<file path="config.mk">
export PLATFORM = asap7
export DESIGN_NAME = io_bus_master
export DESIGN_NICKNAME = d
export VERILOG_FILES = /design/src/rtl/io_bus_master.sv
export SDC_FILE = /design/constraint.sdc
export NUM_CORES = 1
export LEC_CHECK = 0
export ABC_AREA = 1
export BUFFER_PORTS_ARGS = -buffer_cell BUFx2_ASAP7_75t_R
export CAP_MARGIN = 25
export CELL_PAD_IN_SITES_DETAIL_PLACEMENT = 1
export CELL_PAD_IN_SITES_GLOBAL_PLACEMENT = 1
export CORE_AREA = 1 1 12.9 13.1
export CORNER = BC
export DETAILED_ROUTE_END_ITERATION = 12
export DIE_AREA = 0 0 13.9 14.1
export PLACE_DENSITY_LB_ADDON = 0.1
export SYNTH_ARGS = -nofsm -noshare
export SYNTH_HDL_FRONTEND = slang
export SYNTH_SLANG_ARGS = --single-unit
</file>
<file path="constraint.sdc">
# times in ps, capacitances in fF
create_clock -name i_clk -period 275 [get_ports i_clk]
set_clock_uncertainty 5 [all_clocks]
set_input_delay 41.25 -clock i_clk [delete_from_list [all_inputs] [get_ports i_clk]]
set_output_delay 41.25 -clock i_clk [all_outputs]
set_load 0.5 [all_outputs]
</file>
<file path="src/rtl/io_bus_master.sv">
// MMIO initiator: turns MEM-stage load/store requests into timed IO_BUS strobes.
// Optional one-entry posted-write buffer enabled by defining IO_POSTED_WRITE_EN.
module io_bus_master #(
    parameter logic [15:0] IO_HI   = 16'hFFFF,
    parameter int unsigned RD_LAT  = 2,
    parameter int unsigned WR_HOLD = 1
) (
    input  logic        i_clk,
    input  logic        i_rstn,
    input  logic        i_req_valid,
    input  logic        i_req_we,
    input  logic [31:0] i_req_addr,
    input  logic [31:0] i_req_wdata,
    output logic        o_req_ready,
    output logic        o_stall,
    output logic        o_rsp_valid,
    output logic [31:0] o_rsp_rdata,
    output logic        o_rsp_err,
    output logic [15:0] o_io_addr,
    output logic [31:0] o_io_dout,
    output logic        o_io_we,
    output logic        o_io_rd,
    input  logic [31:0] i_io_din
);

    localparam int unsigned MaxLat = (RD_LAT > WR_HOLD) ? RD_LAT : WR_HOLD;
    localparam int unsigned CntW   = (MaxLat > 1) ? $clog2(MaxLat) : 1;
    localparam logic [CntW-1:0] RdInit = CntW'(RD_LAT - 1);
    localparam logic [CntW-1:0] WrInit = CntW'(WR_HOLD - 1);

    typedef enum logic [1:0] {StIdle, StWrite, StRead} state_e;

    state_e            r_state,   w_state_nxt;
    logic [CntW-1:0]   r_cnt,     w_cnt_nxt;
    logic              r_io_we,   w_io_we_nxt;
    logic              r_io_rd,   w_io_rd_nxt;
    logic [15:0]       r_io_addr, w_io_addr_nxt;
    logic [31:0]       r_io_dout, w_io_dout_nxt;
    logic              r_rsp_valid, w_rsp_valid_nxt;
    logic              r_rsp_err,   w_rsp_err_nxt;
    logic [31:0]       r_rsp_rdata, w_rsp_rdata_nxt;

    logic w_err;
    logic w_idle;
    logic w_req_ready;
    logic w_accept;

`ifdef IO_POSTED_WRITE_EN
    logic        r_buf_valid, w_buf_valid_nxt;
    logic [15:0] r_buf_addr,  w_buf_addr_nxt;
    logic [31:0] r_buf_wdata, w_buf_wdata_nxt;
`endif

    assign w_err  = (i_req_addr[31:16] != IO_HI) || (i_req_addr[1:0] != 2'b00);
    assign w_idle = (r_state == StIdle);

`ifdef IO_POSTED_WRITE_EN
    // Good stores only need a free buffer slot; everything else waits for full quiescence.
    assign w_req_ready = (i_req_we && !w_err) ? !r_buf_valid : (!r_buf_valid && w_idle);
`else
    assign w_req_ready = w_idle;
`endif

    assign w_accept = i_req_valid && w_req_ready;

    always_comb begin
        w_state_nxt     = r_state;
        w_cnt_nxt       = r_cnt;
        w_io_we_nxt     = r_io_we;
        w_io_rd_nxt     = r_io_rd;
        w_io_addr_nxt   = r_io_addr;
        w_io_dout_nxt   = r_io_dout;
        w_rsp_valid_nxt = 1'b0;
        w_rsp_err_nxt   = 1'b0;
        w_rsp_rdata_nxt = 32'h0;
`ifdef IO_POSTED_WRITE_EN
        w_buf_valid_nxt = r_buf_valid;
        w_buf_addr_nxt  = r_buf_addr;
        w_buf_wdata_nxt = r_buf_wdata;
`endif

        unique case (r_state)
            StIdle: begin
                if (w_accept) begin
                    if (w_err) begin
                        w_rsp_valid_nxt = 1'b1;
                        w_rsp_err_nxt   = 1'b1;
                    end else if (i_req_we) begin
                        w_state_nxt   = StWrite;
                        w_cnt_nxt     = WrInit;
                        w_io_we_nxt   = 1'b1;
                        w_io_addr_nxt = i_req_addr[15:0];
                        w_io_dout_nxt = i_req_wdata;
`ifdef IO_POSTED_WRITE_EN
                        w_rsp_valid_nxt = 1'b1;
`endif
                    end else begin
                        w_state_nxt   = StRead;
                        w_cnt_nxt     = RdInit;
                        w_io_rd_nxt   = 1'b1;
                        w_io_addr_nxt = i_req_addr[15:0];
                    end
                end
            end
            StWrite: begin
                if (r_cnt == '0) begin
                    w_state_nxt = StIdle;
                    w_io_we_nxt = 1'b0;
`ifdef IO_POSTED_WRITE_EN
                    w_rsp_valid_nxt = 1'b0;
`else
                    w_rsp_valid_nxt = 1'b1;
`endif
                end else begin
                    w_cnt_nxt = r_cnt - 1'b1;
                end
            end
            StRead: begin
                if (r_cnt == '0) begin
                    w_state_nxt     = StIdle;
                    w_io_rd_nxt     = 1'b0;
                    w_rsp_valid_nxt = 1'b1;
                    w_rsp_rdata_nxt = i_io_din;
                end else begin
                    w_cnt_nxt = r_cnt - 1'b1;
                end
            end
            default: w_state_nxt = StIdle;
        endcase

`ifdef IO_POSTED_WRITE_EN
        // Store arriving while the bus is busy is parked and acked immediately.
        if (w_accept && i_req_we && !w_err && !w_idle) begin
            w_buf_valid_nxt = 1'b1;
            w_buf_addr_nxt  = i_req_addr[15:0];
            w_buf_wdata_nxt = i_req_wdata;
            w_rsp_valid_nxt = 1'b1;
        end
        if (w_idle && r_buf_valid) begin
            w_state_nxt     = StWrite;
            w_cnt_nxt       = WrInit;
            w_io_we_nxt     = 1'b1;
            w_io_addr_nxt   = r_buf_addr;
            w_io_dout_nxt   = r_buf_wdata;
            w_buf_valid_nxt = 1'b0;
        end
`endif
    end

    always_ff @(posedge i_clk) begin
        if (!i_rstn) begin
            r_state     <= StIdle;
            r_cnt       <= '0;
            r_io_we     <= 1'b0;
            r_io_rd     <= 1'b0;
            r_io_addr   <= 16'h0;
            r_io_dout   <= 32'h0;
            r_rsp_valid <= 1'b0;
            r_rsp_err   <= 1'b0;
            r_rsp_rdata <= 32'h0;
`ifdef IO_POSTED_WRITE_EN
            r_buf_valid <= 1'b0;
            r_buf_addr  <= 16'h0;
            r_buf_wdata <= 32'h0;
`endif
        end else begin
            r_state     <= w_state_nxt;
            r_cnt       <= w_cnt_nxt;
            r_io_we     <= w_io_we_nxt;
            r_io_rd     <= w_io_rd_nxt;
            r_io_addr   <= w_io_addr_nxt;
            r_io_dout   <= w_io_dout_nxt;
            r_rsp_valid <= w_rsp_valid_nxt;
            r_rsp_err   <= w_rsp_err_nxt;
            r_rsp_rdata <= w_rsp_rdata_nxt;
`ifdef IO_POSTED_WRITE_EN
            r_buf_valid <= w_buf_valid_nxt;
            r_buf_addr  <= w_buf_addr_nxt;
            r_buf_wdata <= w_buf_wdata_nxt;
`endif
        end
    end

    assign o_req_ready = w_req_ready;
    assign o_stall     = i_req_valid && !w_req_ready;
    assign o_rsp_valid = r_rsp_valid;
    assign o_rsp_rdata = r_rsp_rdata;
    assign o_rsp_err   = r_rsp_err;
    assign o_io_addr   = r_io_addr;
    assign o_io_dout   = r_io_dout;
    assign o_io_we     = r_io_we;
    assign o_io_rd     = r_io_rd;

endmodule

</file>
# --- Word level (Yosys, flattened, before mapping) ---
# Cells that the tools add are included.
totals:
  register_bits: 87
  in_bits: 100
  output_inout_bits: 86
op_classes:
  n_addsub: 1
  n_eq_ne: 10
  n_mux: 23
  n_bitwise: 3
  n_reduce_logical: 18
op_table:
  columns: ["cell", "count"]
  rows:
  - ["$ne A16 B16 Y1 const B", 1]
  - ["$mux W1", 14]
  - ["$ne A2 B2 Y1 const B", 6]
  - ["$reduce_and A5 Y1", 2]
  - ["$reduce_and A3 Y1", 3]
  - ["$mux W2", 4]
  - ["$pmux W1 S2", 4]
  - ["$reduce_bool A2 Y1", 4]
  - ["$pmux W2 S2", 1]
  - ["$reduce_and A4 Y1", 1]
  - ["$not A1 Y1", 3]
  - ["$reduce_or A3 Y1", 1]
  - ["$eq A2 B1 Y1 const B", 1]
  - ["$eq A2 B2 Y1 const B", 1]
  - ["$logic_and A1 B1 Y1", 2]
  - ["$logic_not A2 Y1", 1]
  - ["$ne A2 B1 Y1 const B", 1]
  - ["$reduce_and A2 Y1", 1]
  - ["$reduce_or A2 Y1", 1]
  - ["$logic_not A1 Y1", 1]
  - ["$logic_or A1 B1 Y1", 1]
  - ["$sub A1 B1 Y1 const B", 1]

# --- Longest topological paths before layout ---
# Gate-level depths: netlist of run 1.
logic_depth:
  word_depth: 5
  ltp_mapped: 8

# --- Worst setup path after synthesis of run 1 ---
# Ideal clock, no wire load.
synth_timing:
  path_kind: "input-to-reg"
  start: "input i_req_addr[27]"
  end: "register r_io_dout[27], in the netlist o_io_dout[27]"
  setup_ps: 15.4
  t_arrival_ps: 163.6
  required_time_ps: 254.6
  slack_ps: 91.0
  stages: 8
  path_buffers: 1
  path_cell_list: "NAND2x1 > NOR2x1 > NAND2x2 > NOR3x2 > NAND3x2 > BUFx6f > OAI21x1 > NOR2x2"
synth_via:
  elab_chain_len: 4
synth_rtl:
  columns: ["item", "line", "source"]
  rows:
  - ["from (decl)", "12", "input logic [31:0] i_req_addr,"]
  - ["$ne A16 B16 Y1", "54", "assign w_err = (i_req_addr[31:16] != IO_HI) || (i_req_addr[1:0] != 2'b00);"]
  - ["$logic_or A1 B1 Y1", "54", null]
  - ["$not A1 Y1 (no line)", null, null]
  - ["$reduce_and A4 Y1 (no line)", null, null]
  - ["to (signal assigned)", "172", "r_io_dout <= w_io_dout_nxt;"]
  - ["to (decl)", "38", "logic [31:0] r_io_dout, w_io_dout_nxt;"]
# No other way between the ends.
# A chain may end at the register's enable or synchronous reset.

# --- Worst setup path after layout of run 1 ---
layout_timing:
  start: "register r_state[1]"
  end: "output o_stall"
layout_via:
  elab_chain_len: 3
layout_rtl:
  columns: ["item", "line", "source"]
  rows:
  - ["from (decl)", "33", "state_e r_state, w_state_nxt;"]
  - ["from (signal assigned)", "152", "r_state <= StIdle;"]
  - ["from (signal assigned)", "167", "r_state <= w_state_nxt;"]
  - ["$logic_not A2 Y1", "55", "assign w_idle = (r_state == StIdle);"]
  - ["$logic_not A1 Y1", "185", "assign o_stall = i_req_valid && !w_req_ready;"]
  - ["$logic_and A1 B1 Y1", "185", null]
  - ["to (decl)", "15", "output logic o_stall,"]
# No other way between the ends.

==> results of run 1 <==
[synth_stat cells]
cell type | n | area share
AND2x2 | 30 | 0.048
AND2x4 | 8 | 0.021
AND3x1 | 38 | 0.061
AO21x1 | 2 | 0.0032
AOI211x1 | 1 | 0.0032
AOI21x1 | 18 | 0.038
BUFx2 | 11 | 0.015
BUFx4 | 1 | 0.0019
BUFx5 | 1 | 0.0021
BUFx6f | 7 | 0.019
BUFx8 | 1 | 0.0032
DFFHQNx1 | 87 | 0.46
INVx1 | 92 | 0.073
NAND2x1 | 13 | 0.021
NAND2x2 | 4 | 0.011
NAND3x1 | 2 | 0.0059
NAND3x2 | 1 | 0.0053
NOR2x1 | 14 | 0.022
NOR2x2 | 29 | 0.077
NOR3x1 | 1 | 0.0029
NOR3x2 | 1 | 0.0053
OA21x2 | 15 | 0.028
OAI21x1 | 33 | 0.070
[worst reg2reg max path, delay by kind of cell, from the launching register on]
| kind | cells | stage delay [ps] |
|---|---|---|
| AND/OR/NAND/NOR | 4 | 94 |
| flip-flops | 1 | 56 |
| buffers and inverters | 1 | 33 |
[state kept, by name, indices dropped and copies added, names as in the netlist]
signal / cells
o_io_rd: 1
r_state: 2
o_io_we: 1
o_rsp_rdata: 32
o_io_dout: 32
o_rsp_valid: 1
o_rsp_err: 1
o_io_addr: 16
r_cnt: 1
[metal layers]
| layer | share of wire | routed length, µm |
|---|---|---|
| M4 | 0.10 | 130 |
| M5 | 0.092 | 117 |
| M2 | 0.34 | 437 |
| M7 | 0 | 0 |
| M6 | 0 | 0 |
| M3 | 0.46 | 587 |
[how the worst max path moves through the flow]
stage / end / slack, ps / start
after floorplan: o_io_dout[27] / 91 / i_req_addr[27]
after global placement: o_io_dout[26] / 57 / i_req_addr[27]
final: o_stall / 72 / r_state[1]
after CTS: o_stall / 69 / r_state[1]
after global routing: o_stall / 63 / r_state[1]
after detailed placement: o_io_dout[23] / 55 / i_req_addr[27]
[logic make-up after synthesis]
kind of cell	after synthesis	share of synthesized area
and+or+nand+nor	141	0.280
DFF	87	0.463
buffers and inverters	113	0.114
AOI/OAI and AO/OA	69	0.143
[cell type report]
cell class	instances	area [µm²]	area share
inverter	92	4.02	0.0526
multi-input combinational	210	23.2	0.303
sequential	87	25.4	0.332
clock buffer	12	1.39	0.0181
clock inverter	4	0.321	0.00419
timing repair buffer	262	19.6	0.257
tap	88	2.57	0.0335
[power groups by stage]
stage / Clock (mW) / Combinational [mW] / Sequential, mW
finish: 0.299 / 0.0954 / 0.474
detailed placement: 0 / 0.0725 / 0.493
CTS: 0.306 / 0.0942 / 0.474
global placement: 0 / 0.0719 / 0.493
global route: 0.320 / 0.0999 / 0.473
floorplan: 0 / 0.0330 / 0.493
[what timing repair did]
action,CTS,global route
hold endpoints to repair,67,5
gates resized for setup,0,0
setup endpoints to repair,0,0
hold buffers,67,5
[per-stage QoR]
| stage | util | setup slack, ps | std cells | area (µm²) | power, mW |
|---|---|---|---|---|---|
| after floorplan | - | 91.0 | 410 | 54.8 | 0.526 |
| after global placement | 0.495 | 57.2 | 667 | 69.5 | 0.565 |
| after detailed placement | 0.495 | 54.8 | 667 | 69.5 | 0.566 |
| after CTS | 0.542 | 69.1 | 750 | 76.1 | 0.874 |
| after global routing | 0.544 | 62.6 | 755 | 76.5 | 0.894 |
| final | 0.544 | 72.0 | 755 | 76.5 | 0.869 |
==> impl_metrics.yaml, run 1 <==
run_status:
  run_status: "complete, no violations"
global_routing:
  grt_start_max_net_pins: 48
  grt-ovfl-total: 0
  grtUsagem3: 0.164
  grt_pass1_vias: 4481
  gr-usage-m2: 0.153
  grt.m4_usage: 0.0427
  global_route_usage_sum: 0.0833
  globalRoute.busiestLayer: "M3"
  grt_first_pass_wirelength_mm: 2.06
placement:
  routabilityCongestion: 0.551
  numPortBuffers: 185
  dpl.hpwl_um: 954
power:
  power.internal_mw: 0.655
  switching_share: 0.246
  leakagePower_nw: 47.9
  power.density_cell_area_nw_per_um2: 11400
  p_seq_frac: 0.546
  p_clk_frac: 0.345
  combinationalPowerShare: 0.110
  ir_drop_v: 0.00286
  reported_net_switching_power_mw: 0.213
routing:
  drt.antenna.violating_nets: 0
  dr.first_iter.drc_count: 61
  drt_drc_violations_left: 0
  via_count: 4120
  drtPass1Iterations: 4
  vias_per_cell: 5.46
  drt-wirelength-per-cell_um: 1.68
  wirelength_mm: 1.27
final_layout:
  area_delta_synth_final_pct: 39.6
  final_cell_mix: "257 x BUFx2, 92 x INVx1, 87 x DFFHQNx1"
  leading_cell_type_in_the_layout_fill_and_taps_excluded: "BUFx2"
  antenna_cells_inserted: 0
  fillerInstances: 1045
  layout-drive-gt1-share: 0.549
  final_net_count: 762
critical_path:
  slowest_stage_delay_cp_ps: 55
  cp_cell_sequence: "AND2x2, NOR2x1, BUFx2"
  rrSetupSlack_ps: 79
  timing_worst_setup_path_type: "register to output port"
  end_of_the_worst_register_to_register_path: "o_io_dout[17]"
  worst-path-stages: 3
  critPathMaxFanout: 7
  critical_path.n_buffers_inverters: 1
  worst_setup_path_end_kind: "output port"
  timing.critical_path.max_delay_family: "flip-flops"
  cp_slowest_cell: "DFFHQNx1"
  critical_path.reg2reg.startpoint: "r_state[1]"
  critical_path_arrival_ps: 157
  worstRegToRegCells: 5
  critPathLaunchType: "register"
  crit_required_ps: 229
die:
  fp-row-count: 44
  die_width_um: 13.9
  die_height_um: 14.1
  io_pins: 186
  starting_density_of_the_core: 0.390
  core-area_um2: 140
  die_area_um2: 196
clock_tree:
  cts-buffers-inserted: 9
  cts-htree-levels: 3
  clkLatencyLatePin_ps: 49
  clk_transition_reported_paths_ps: 20
  cts_tree: "done"
  cts_sinks: 87
  max-clock-path-buffers: 2
  cts_setup_buffers: 0
  clock-root-buffer: "BUFx4"
sta:
  timing.final.hold_violations: 0
  rsz0062_at_grt: "no"
  worst_slew_margin_rel: 0.724
  setup_violations: 0
  post_layout_minimum_cycle_time_ps: 203
  sum_neg_setup_slack_ps: 0
  whs_ps: 2.89
  report.final.slew_viol_count: 0
  period_share: 0.738
  worst_pin_slew_ps: 88.4
  highest_clock_rate_ghz: 4.93
logic_synthesis:
  synth_cells: 410
  synth.ff_latch_count: 87
  syn-cell-area_um2: 54.8
  ys_types: 23
  synthesis.nets: 510
  syn-mean-instance-area_um2: 0.134
  synth.yosys.seq_area_share: 0.463
  yosysWarningCount: 1
hold_path:
  hold_path_class: "primary input to register"
  worst_hold_path.num_cells: 3
  hold_path_endpoint: "o_io_dout[10]"
  hold_path.startpoint: "i_req_wdata[10]"
job:
  drv_cap: 0
Power figures use the tool's default switching activity.
==> run 2: changes to the inputs <==
--- a/config.mk
+++ b/config.mk
@@ -10,10 +10,10 @@
 export CAP_MARGIN = 25
 export CELL_PAD_IN_SITES_DETAIL_PLACEMENT = 1
 export CELL_PAD_IN_SITES_GLOBAL_PLACEMENT = 1
-export CORE_AREA = 1 1 12.9 13.1
+export CORE_AREA = 1 1 14 14.2
 export CORNER = BC
 export DETAILED_ROUTE_END_ITERATION = 12
-export DIE_AREA = 0 0 13.9 14.1
+export DIE_AREA = 0 0 15 15.2
 export PLACE_DENSITY_LB_ADDON = 0.1
 export SYNTH_ARGS = -nofsm -noshare
 export SYNTH_HDL_FRONTEND = slang
==> constraint.sdc (replaced) <==
# times in ps, capacitances in fF
create_clock -name i_clk -period 180 [get_ports i_clk]
set_clock_uncertainty 5 [all_clocks]
set_input_delay 27 -clock i_clk [delete_from_list [all_inputs] [get_ports i_clk]]
set_output_delay 27 -clock i_clk [all_outputs]
set_load 0.5 [all_outputs]
==> run 2 against run 1 <==
Effect of this change:
- worst hold slack improved by 1.2 ps
- first-iteration DRC count shrank 8.2%
- via count grew 11%
- sequential cell count unchanged
- non-clock buffer count grew 110
- sequential share of layout area is 3.8 points lower
- critical endpoint unchanged
==> impl_metrics.yaml, run 2 (synthesis gave the netlist of run 1 again) <==
run_status:
  run_status: "complete, no violations"
sta:
  worst_slew_margin_rel: 0.792
  period_share: 0.982
  post_layout_minimum_cycle_time_ps: 177
  report.final.slew_viol_count: 0
  timing.final.hold_violations: 0
  highest_clock_rate_ghz: 5.66
  sum_neg_setup_slack_ps: 0
  rsz0062_at_grt: "yes"
  setup_violations: 0
  worst_pin_slew_ps: 66.4
critical_path:
  critPathMaxFanout: 3
  crit_required_ps: 148
  critPathLaunchType: "register"
  timing.critical_path.max_delay_family: "flip-flops"
  critical_path_arrival_ps: 145
  timing_worst_setup_path_type: "register to output port"
  critical_path.n_buffers_inverters: 2
  cp_cell_sequence: "BUFx3, AND2x4, NOR2x1, BUFx3"
  worst_setup_path_end_kind: "output port"
  cp_slowest_cell: "DFFHQNx1"
  critPathMostFrequentCell: "BUFx3"
  slowest_stage_delay_cp_ps: 42
clock_tree:
  cts-buffers-inserted: 9
  clkLatencyLatePin_ps: 50
  clk_transition_reported_paths_ps: 23
  clock-root-buffer: "BUFx4"
  cts-htree-levels: 3
  max-clock-path-buffers: 2
  cts_sinks: 87
  cts_tree: "done"
final_layout:
  final_cell_mix: "343 x BUFx2, 92 x INVx1, 86 x DFFHQNx1"
  ff_latch_area_um2: 25.4
  layout-drive-gt1-share: 0.614
  final_net_count: 872
  finish.instance_area_um2: 86.5
  antenna_cells_inserted: 0
  fillerInstances: 1248
  leading_cell_type_in_the_layout_fill_and_taps_excluded: "BUFx2"
  area_delta_synth_final_pct: 57.8
  multi_input_area_um2: 23.2
die:
  io_pins: 186
  die_width_um: 15
  die_area_um2: 228
  die_height_um: 15.2
  starting_density_of_the_core: 0.326
  fp-row-count: 48
  core-area_um2: 168
routing:
  drt-wirelength-per-cell_um: 1.59
  wirelength_mm: 1.39
  drt.antenna.violating_nets: 0
  drtPass1Iterations: 4
  via_count: 4571
  dr.first_iter.drc_count: 56
  vias_per_cell: 5.24
  drt_drc_violations_left: 0
placement:
  routabilityCongestion: 0.543
  placed_area_um2: 71.5
  numPortBuffers: 185
  dpl.hpwl_mm: 1.00
power:
  power.density_cell_area_nw_per_um2: 17500
  total_power_mw: 1.52
  leakagePower_nw: 55.6
  ir_drop_v: 0.00679
global_routing:
  grt-ovfl-total: 0
  grt_first_pass_wirelength_mm: 2.23
  grt_start_max_net_pins: 33
  global_route_usage_sum: 0.0760
  grt_pass1_vias: 4870
hold_path:
  hold_path_class: "primary input to register"
job:
  drv_cap: 0
## run 2: worst paths after layout
| check | start | endpoint | slack (ps) | cells past startpoint |
|---|---|---|---|---|
| min reg2reg | o_io_rd | o_io_rd | 32 | 1 |
| min | i_io_din[16] | o_rsp_rdata[16] | 4 | 4 |
| max | r_state[1] | o_stall | 3 | 4 |
| max reg2reg | r_state[1] | o_io_dout[7] | 8 | 6 |
## run 2: area by class of cell
| cell class | instances | share of cell area |
|---|---|---|
| tap | 96 | 0.0324 |
| inverter | 92 | 0.0465 |
| sequential | 87 | 0.294 |
| clock inverter | 5 | 0.0142 |
| clock buffer | 11 | 0.0207 |
| timing repair buffer | 372 | 0.324 |
| multi-input combinational | 210 | 0.269 |
## run 2: timing repair
action	4_1_cts	5_1_grt
gates resized for setup	2	1
setup buffers	2	1
hold buffers	144	15
hold endpoints to repair	78	10
endpoints found under the setup margin	2	1
## run 2: tightest hold or removal path, cell delays in order
cell and delay, ps:
BUFx2 11, BUFx2 12, BUFx2 12, AND3x1 11
## run 2: where the power goes
| part | internal, mW | switching, mW | total, mW |
|---|---|---|---|
| Sequential | 0.723 | 0.000278 | 0.723 |
| Combinational | 0.114 | 0.0771 | 0.191 |
| Clock | 0.296 | 0.307 | 0.603 |
| Total | 1.13 | 0.385 | 1.52 |
## run 2: routing by layer
| metal | global-route usage | part of all wire | vias to the layer above | wire length (µm) |
|---|---|---|---|---|
| M5 | 0.0370 | 0.071 | 0 | 98 |
| M2 | 0.146 | 0.37 | 2262 | 509 |
| M4 | 0.0364 | 0.096 | 111 | 133 |
| M6 | 0 | 0 | 0 | 0 |
| M7 | 0 | 0 | - | 0 |
| M3 | 0.154 | 0.47 | 243 | 648 |
| M1 | - | - | 1955 | - |
## run 2: stage by stage
step                      hold slack, ps  setup WS [ps]   util  std cells
after global routing              0.0188          -4.08  0.515        873
final                               4.06           3.18  0.515        873
after CTS                          -14.9           1.40  0.508        857
after detailed placement            31.5          -4.17  0.426        695
after floorplan                     22.5           10.2      -        410
after global placement              31.5          -2.44  0.426        695
==> run 3: changes to the inputs <==
==> config.mk (replaced) <==
export PLATFORM = asap7
export DESIGN_NAME = io_bus_master
export DESIGN_NICKNAME = d
export VERILOG_FILES = /design/src/rtl/io_bus_master.sv
export SDC_FILE = /design/constraint.sdc
export NUM_CORES = 1
export LEC_CHECK = 0
export BUFFER_PORTS_ARGS = -buffer_cell BUFx2_ASAP7_75t_R
export CAP_MARGIN = 25
export CELL_PAD_IN_SITES_DETAIL_PLACEMENT = 1
export CELL_PAD_IN_SITES_GLOBAL_PLACEMENT = 1
export CORE_AREA = 1 1 13.3 13.5
export CORNER = BC
export DETAILED_ROUTE_END_ITERATION = 12
export DIE_AREA = 0 0 14.3 14.5
export PLACE_DENSITY_LB_ADDON = 0.1
export SETUP_SLACK_MARGIN = 20.0
export SYNTH_ARGS = -nofsm -noshare
export SYNTH_HDL_FRONTEND = slang
export SYNTH_SLANG_ARGS = --single-unit
==> run 3 against run 2 <==
Effect of this change:
- the flow now finishes with violations (negative setup slack)
- design area is 8.5% lower
- core utilization rose by 0.49 points
- critical path depth is 2 higher
- die area shrank 9.1%
- cell count fell by 9.9%
- combinational power down 34%
- worst hold slack worse by 0.80 ps
- first-iteration DRC count is 80% higher
- critical path type is now register to register
==> impl_metrics.yaml, run 3 <==
sta:
  report.final.slew_viol_count: 0
  finalWorstSetupSlack_ps: -5.53
  highest_clock_rate_ghz: 5.39
  worst_slew_margin_rel: 0.839
  worst_pin_slew_ps: 51.4
  period_share: 1.03
  whs_ps: 3.27
  rsz0062_at_grt: "yes"
  post_layout_minimum_cycle_time_ps: 186
  timing.final.hold_violations: 0
  sum_neg_setup_slack_ps: -129
  setup_violations: 45
clock_tree:
  cts_tree: "done"
  cts-htree-levels: 3
  cts-buffers-inserted: 9
  max-clock-path-buffers: 2
  clk_transition_reported_paths_ps: 20
  clkLatencyLatePin_ps: 48
  clock-root-buffer: "BUFx4"
  cts_sinks: 87
global_routing:
  grt_pass1_vias: 4697
  grt_first_pass_wirelength_mm: 2.22
  grt_start_max_net_pins: 34
  grt-ovfl-total: 0
  global_route_usage_sum: 0.0841
critical_path:
  critical_path.n_buffers_inverters: 2
  cp_slowest_cell: "DFFHQNx1"
  timing.critical_path.max_delay_family: "simple AND/OR/NAND/NOR gates"
  timing_worst_setup_path_type: "register to register"
  crit_required_ps: 215
  slowest_stage_delay_cp_ps: 42
  critPathMaxFanout: 10
  cp_cell_sequence: "BUFx3, AND3x1, AND4x2, BUFx6f, AO32x1, OA21x2"
  worst_setup_path_end_kind: "register"
  critical_path_arrival_ps: 221
  critPathLaunchType: "register"
final_layout:
  leading_cell_type_in_the_layout_fill_and_taps_excluded: "BUFx2"
  fin_util: 0.520
  final_net_count: 790
  layout-drive-gt1-share: 0.652
  area_delta_synth_final_pct: 66.5
  final_cell_mix: "302 x BUFx2, 90 x INVx1, 86 x DFFHQNx1"
  multi_input_area_um2: 17.9
  ff_latch_area_um2: 25.4
  antenna_cells_inserted: 0
  fillerInstances: 1130
  finish.instance_area_um2: 79.1
power:
  p_clk_frac: 0.409
  combinationalPowerShare: 0.088
  power.density_cell_area_nw_per_um2: 18200
  power.internal_mw: 1.14
  reported_net_switching_power_mw: 0.304
  switching_share: 0.211
  ir_drop_v: 0.00738
  total_power_mw: 1.44
  leakagePower_nw: 57.3
  p_seq_frac: 0.503
run_status:
  run_status: "finished, violations left"
  violations: "negative setup slack"
die:
  fp-row-count: 46
  core-area_um2: 152
  io_pins: 186
  die_area_um2: 207
  starting_density_of_the_core: 0.312
  die_width_um: 14.3
  die_height_um: 14.5
logic_synthesis:
  synth.top_cells.by_count: "91 x INVx1, 87 x DFFHQNx1, 47 x OA211x2"
  syn-mean-instance-area_um2: 0.132
  yosysMostFrequentCell: "INVx1"
  yosysTopAreaCell: "DFFHQNx1"
  synth.ff_latch_count: 87
  synthesis.nets: 460
  synth-async-reset-ratio: 0
  synth.top_cells.by_area: "DFFHQNx1 53%, OA211x2 12%, AO21x1 8.5%, INVx1 8.4%, AND2x2 6.8%"
  ys_types: 20
  yosysWarningCount: 1
  synth_cells: 360
  synth_ff_type: "DFFHQNx1"
  syn-cell-area_um2: 47.5
  synth.yosys.seq_area_share: 0.534
  yosys.area.top_type_share: 0.534
routing:
  drt_drc_violations_left: 0
  vias_per_cell: 5.66
  dr.first_iter.drc_count: 101
  via_count: 4455
  drtPass1Iterations: 3
  wirelength_mm: 1.45
  drt-wirelength-per-cell_um: 1.84
  drt.antenna.violating_nets: 0
placement:
  numPortBuffers: 185
  placed_area_um2: 64.2
  routabilityCongestion: 0.539
  dpl.hpwl_um: 947
hold_path:
  hold_path_class: "primary input to register"
job:
  drv_cap: 0
## run 3: stage by stage
step | worst slack (ps) | instances
detailed placement | -0.735 | 637
CTS | -4.19 | 772
global route | -8.84 | 787
finish | -5.53 | 787
global placement | 0.530 | 637
floorplan | 1.21 | 360
## run 3: worst register-to-register path, stage by stage (launching register included)
cell,delay (ps)
DFFHQNx1,42
BUFx3,15
AND3x1,20
AND4x2,39
BUFx6f,23
AO32x1,18
OA21x2,15
## run 3: what timing repair did
action / CTS / global route
gates resized for setup: 17 / 39
endpoints found under the setup margin: 77 / 87
cloned: 4 / 2
setup buffers: 4 / 8
pin swaps: 5 / 33
endpoints found under the hold margin: 79 / 5
hold buffers: 111 / 5
## run 3: area by class of cell
class | instances | share of cell area
clock buffers | 14 | 0.0275
clock inverters | 2 | 0.00221
inverters | 91 | 0.0509
multi-input cells | 162 | 0.227
flip-flops and latches | 87 | 0.321
well taps | 92 | 0.0339
repair buffers | 339 | 0.338
## run 3: routing by layer
layer | GRT usage | share of wire | up-vias | wire (µm)
M1 | - | - | 1811 | -
M2 | 0.172 | 0.39 | 2301 | 560
M3 | 0.166 | 0.48 | 241 | 689
M4 | 0.0330 | 0.075 | 102 | 109
M5 | 0.0403 | 0.059 | 0 | 86
M6 | 0 | 0 | 0 | 0
M7 | 0 | 0 | - | 0
## run 3: cell families after synthesis
group,after synthesis,share of synthesized area
AO/OA/AOI/OAI,102,0.225
flip-flops,87,0.534
AND/OR/NAND/NOR,59,0.118
buffers and inverters,112,0.123
## run 3: power groups by stage
stage | Combinational [mW] | Clock (mW) | Sequential, mW
3_3_place_gp | 0.0661 | 0 | 0.753
3_5_place_dp | 0.0667 | 0 | 0.753
5_1_grt | 0.132 | 0.619 | 0.723
2_1_floorplan | 0.0137 | 0 | 0.753
4_1_cts | 0.120 | 0.599 | 0.724
6_report | 0.126 | 0.589 | 0.724
## run 3: worst paths after layout
path	slack, ps	end	cells past startpoint	start
max	-6	r_cnt	6	r_state[0]
min	3	o_io_dout[2]	3	i_req_wdata[2]
max reg2reg	-6	r_cnt	6	r_state[0]
min reg2reg	36	o_io_we	1	o_io_we
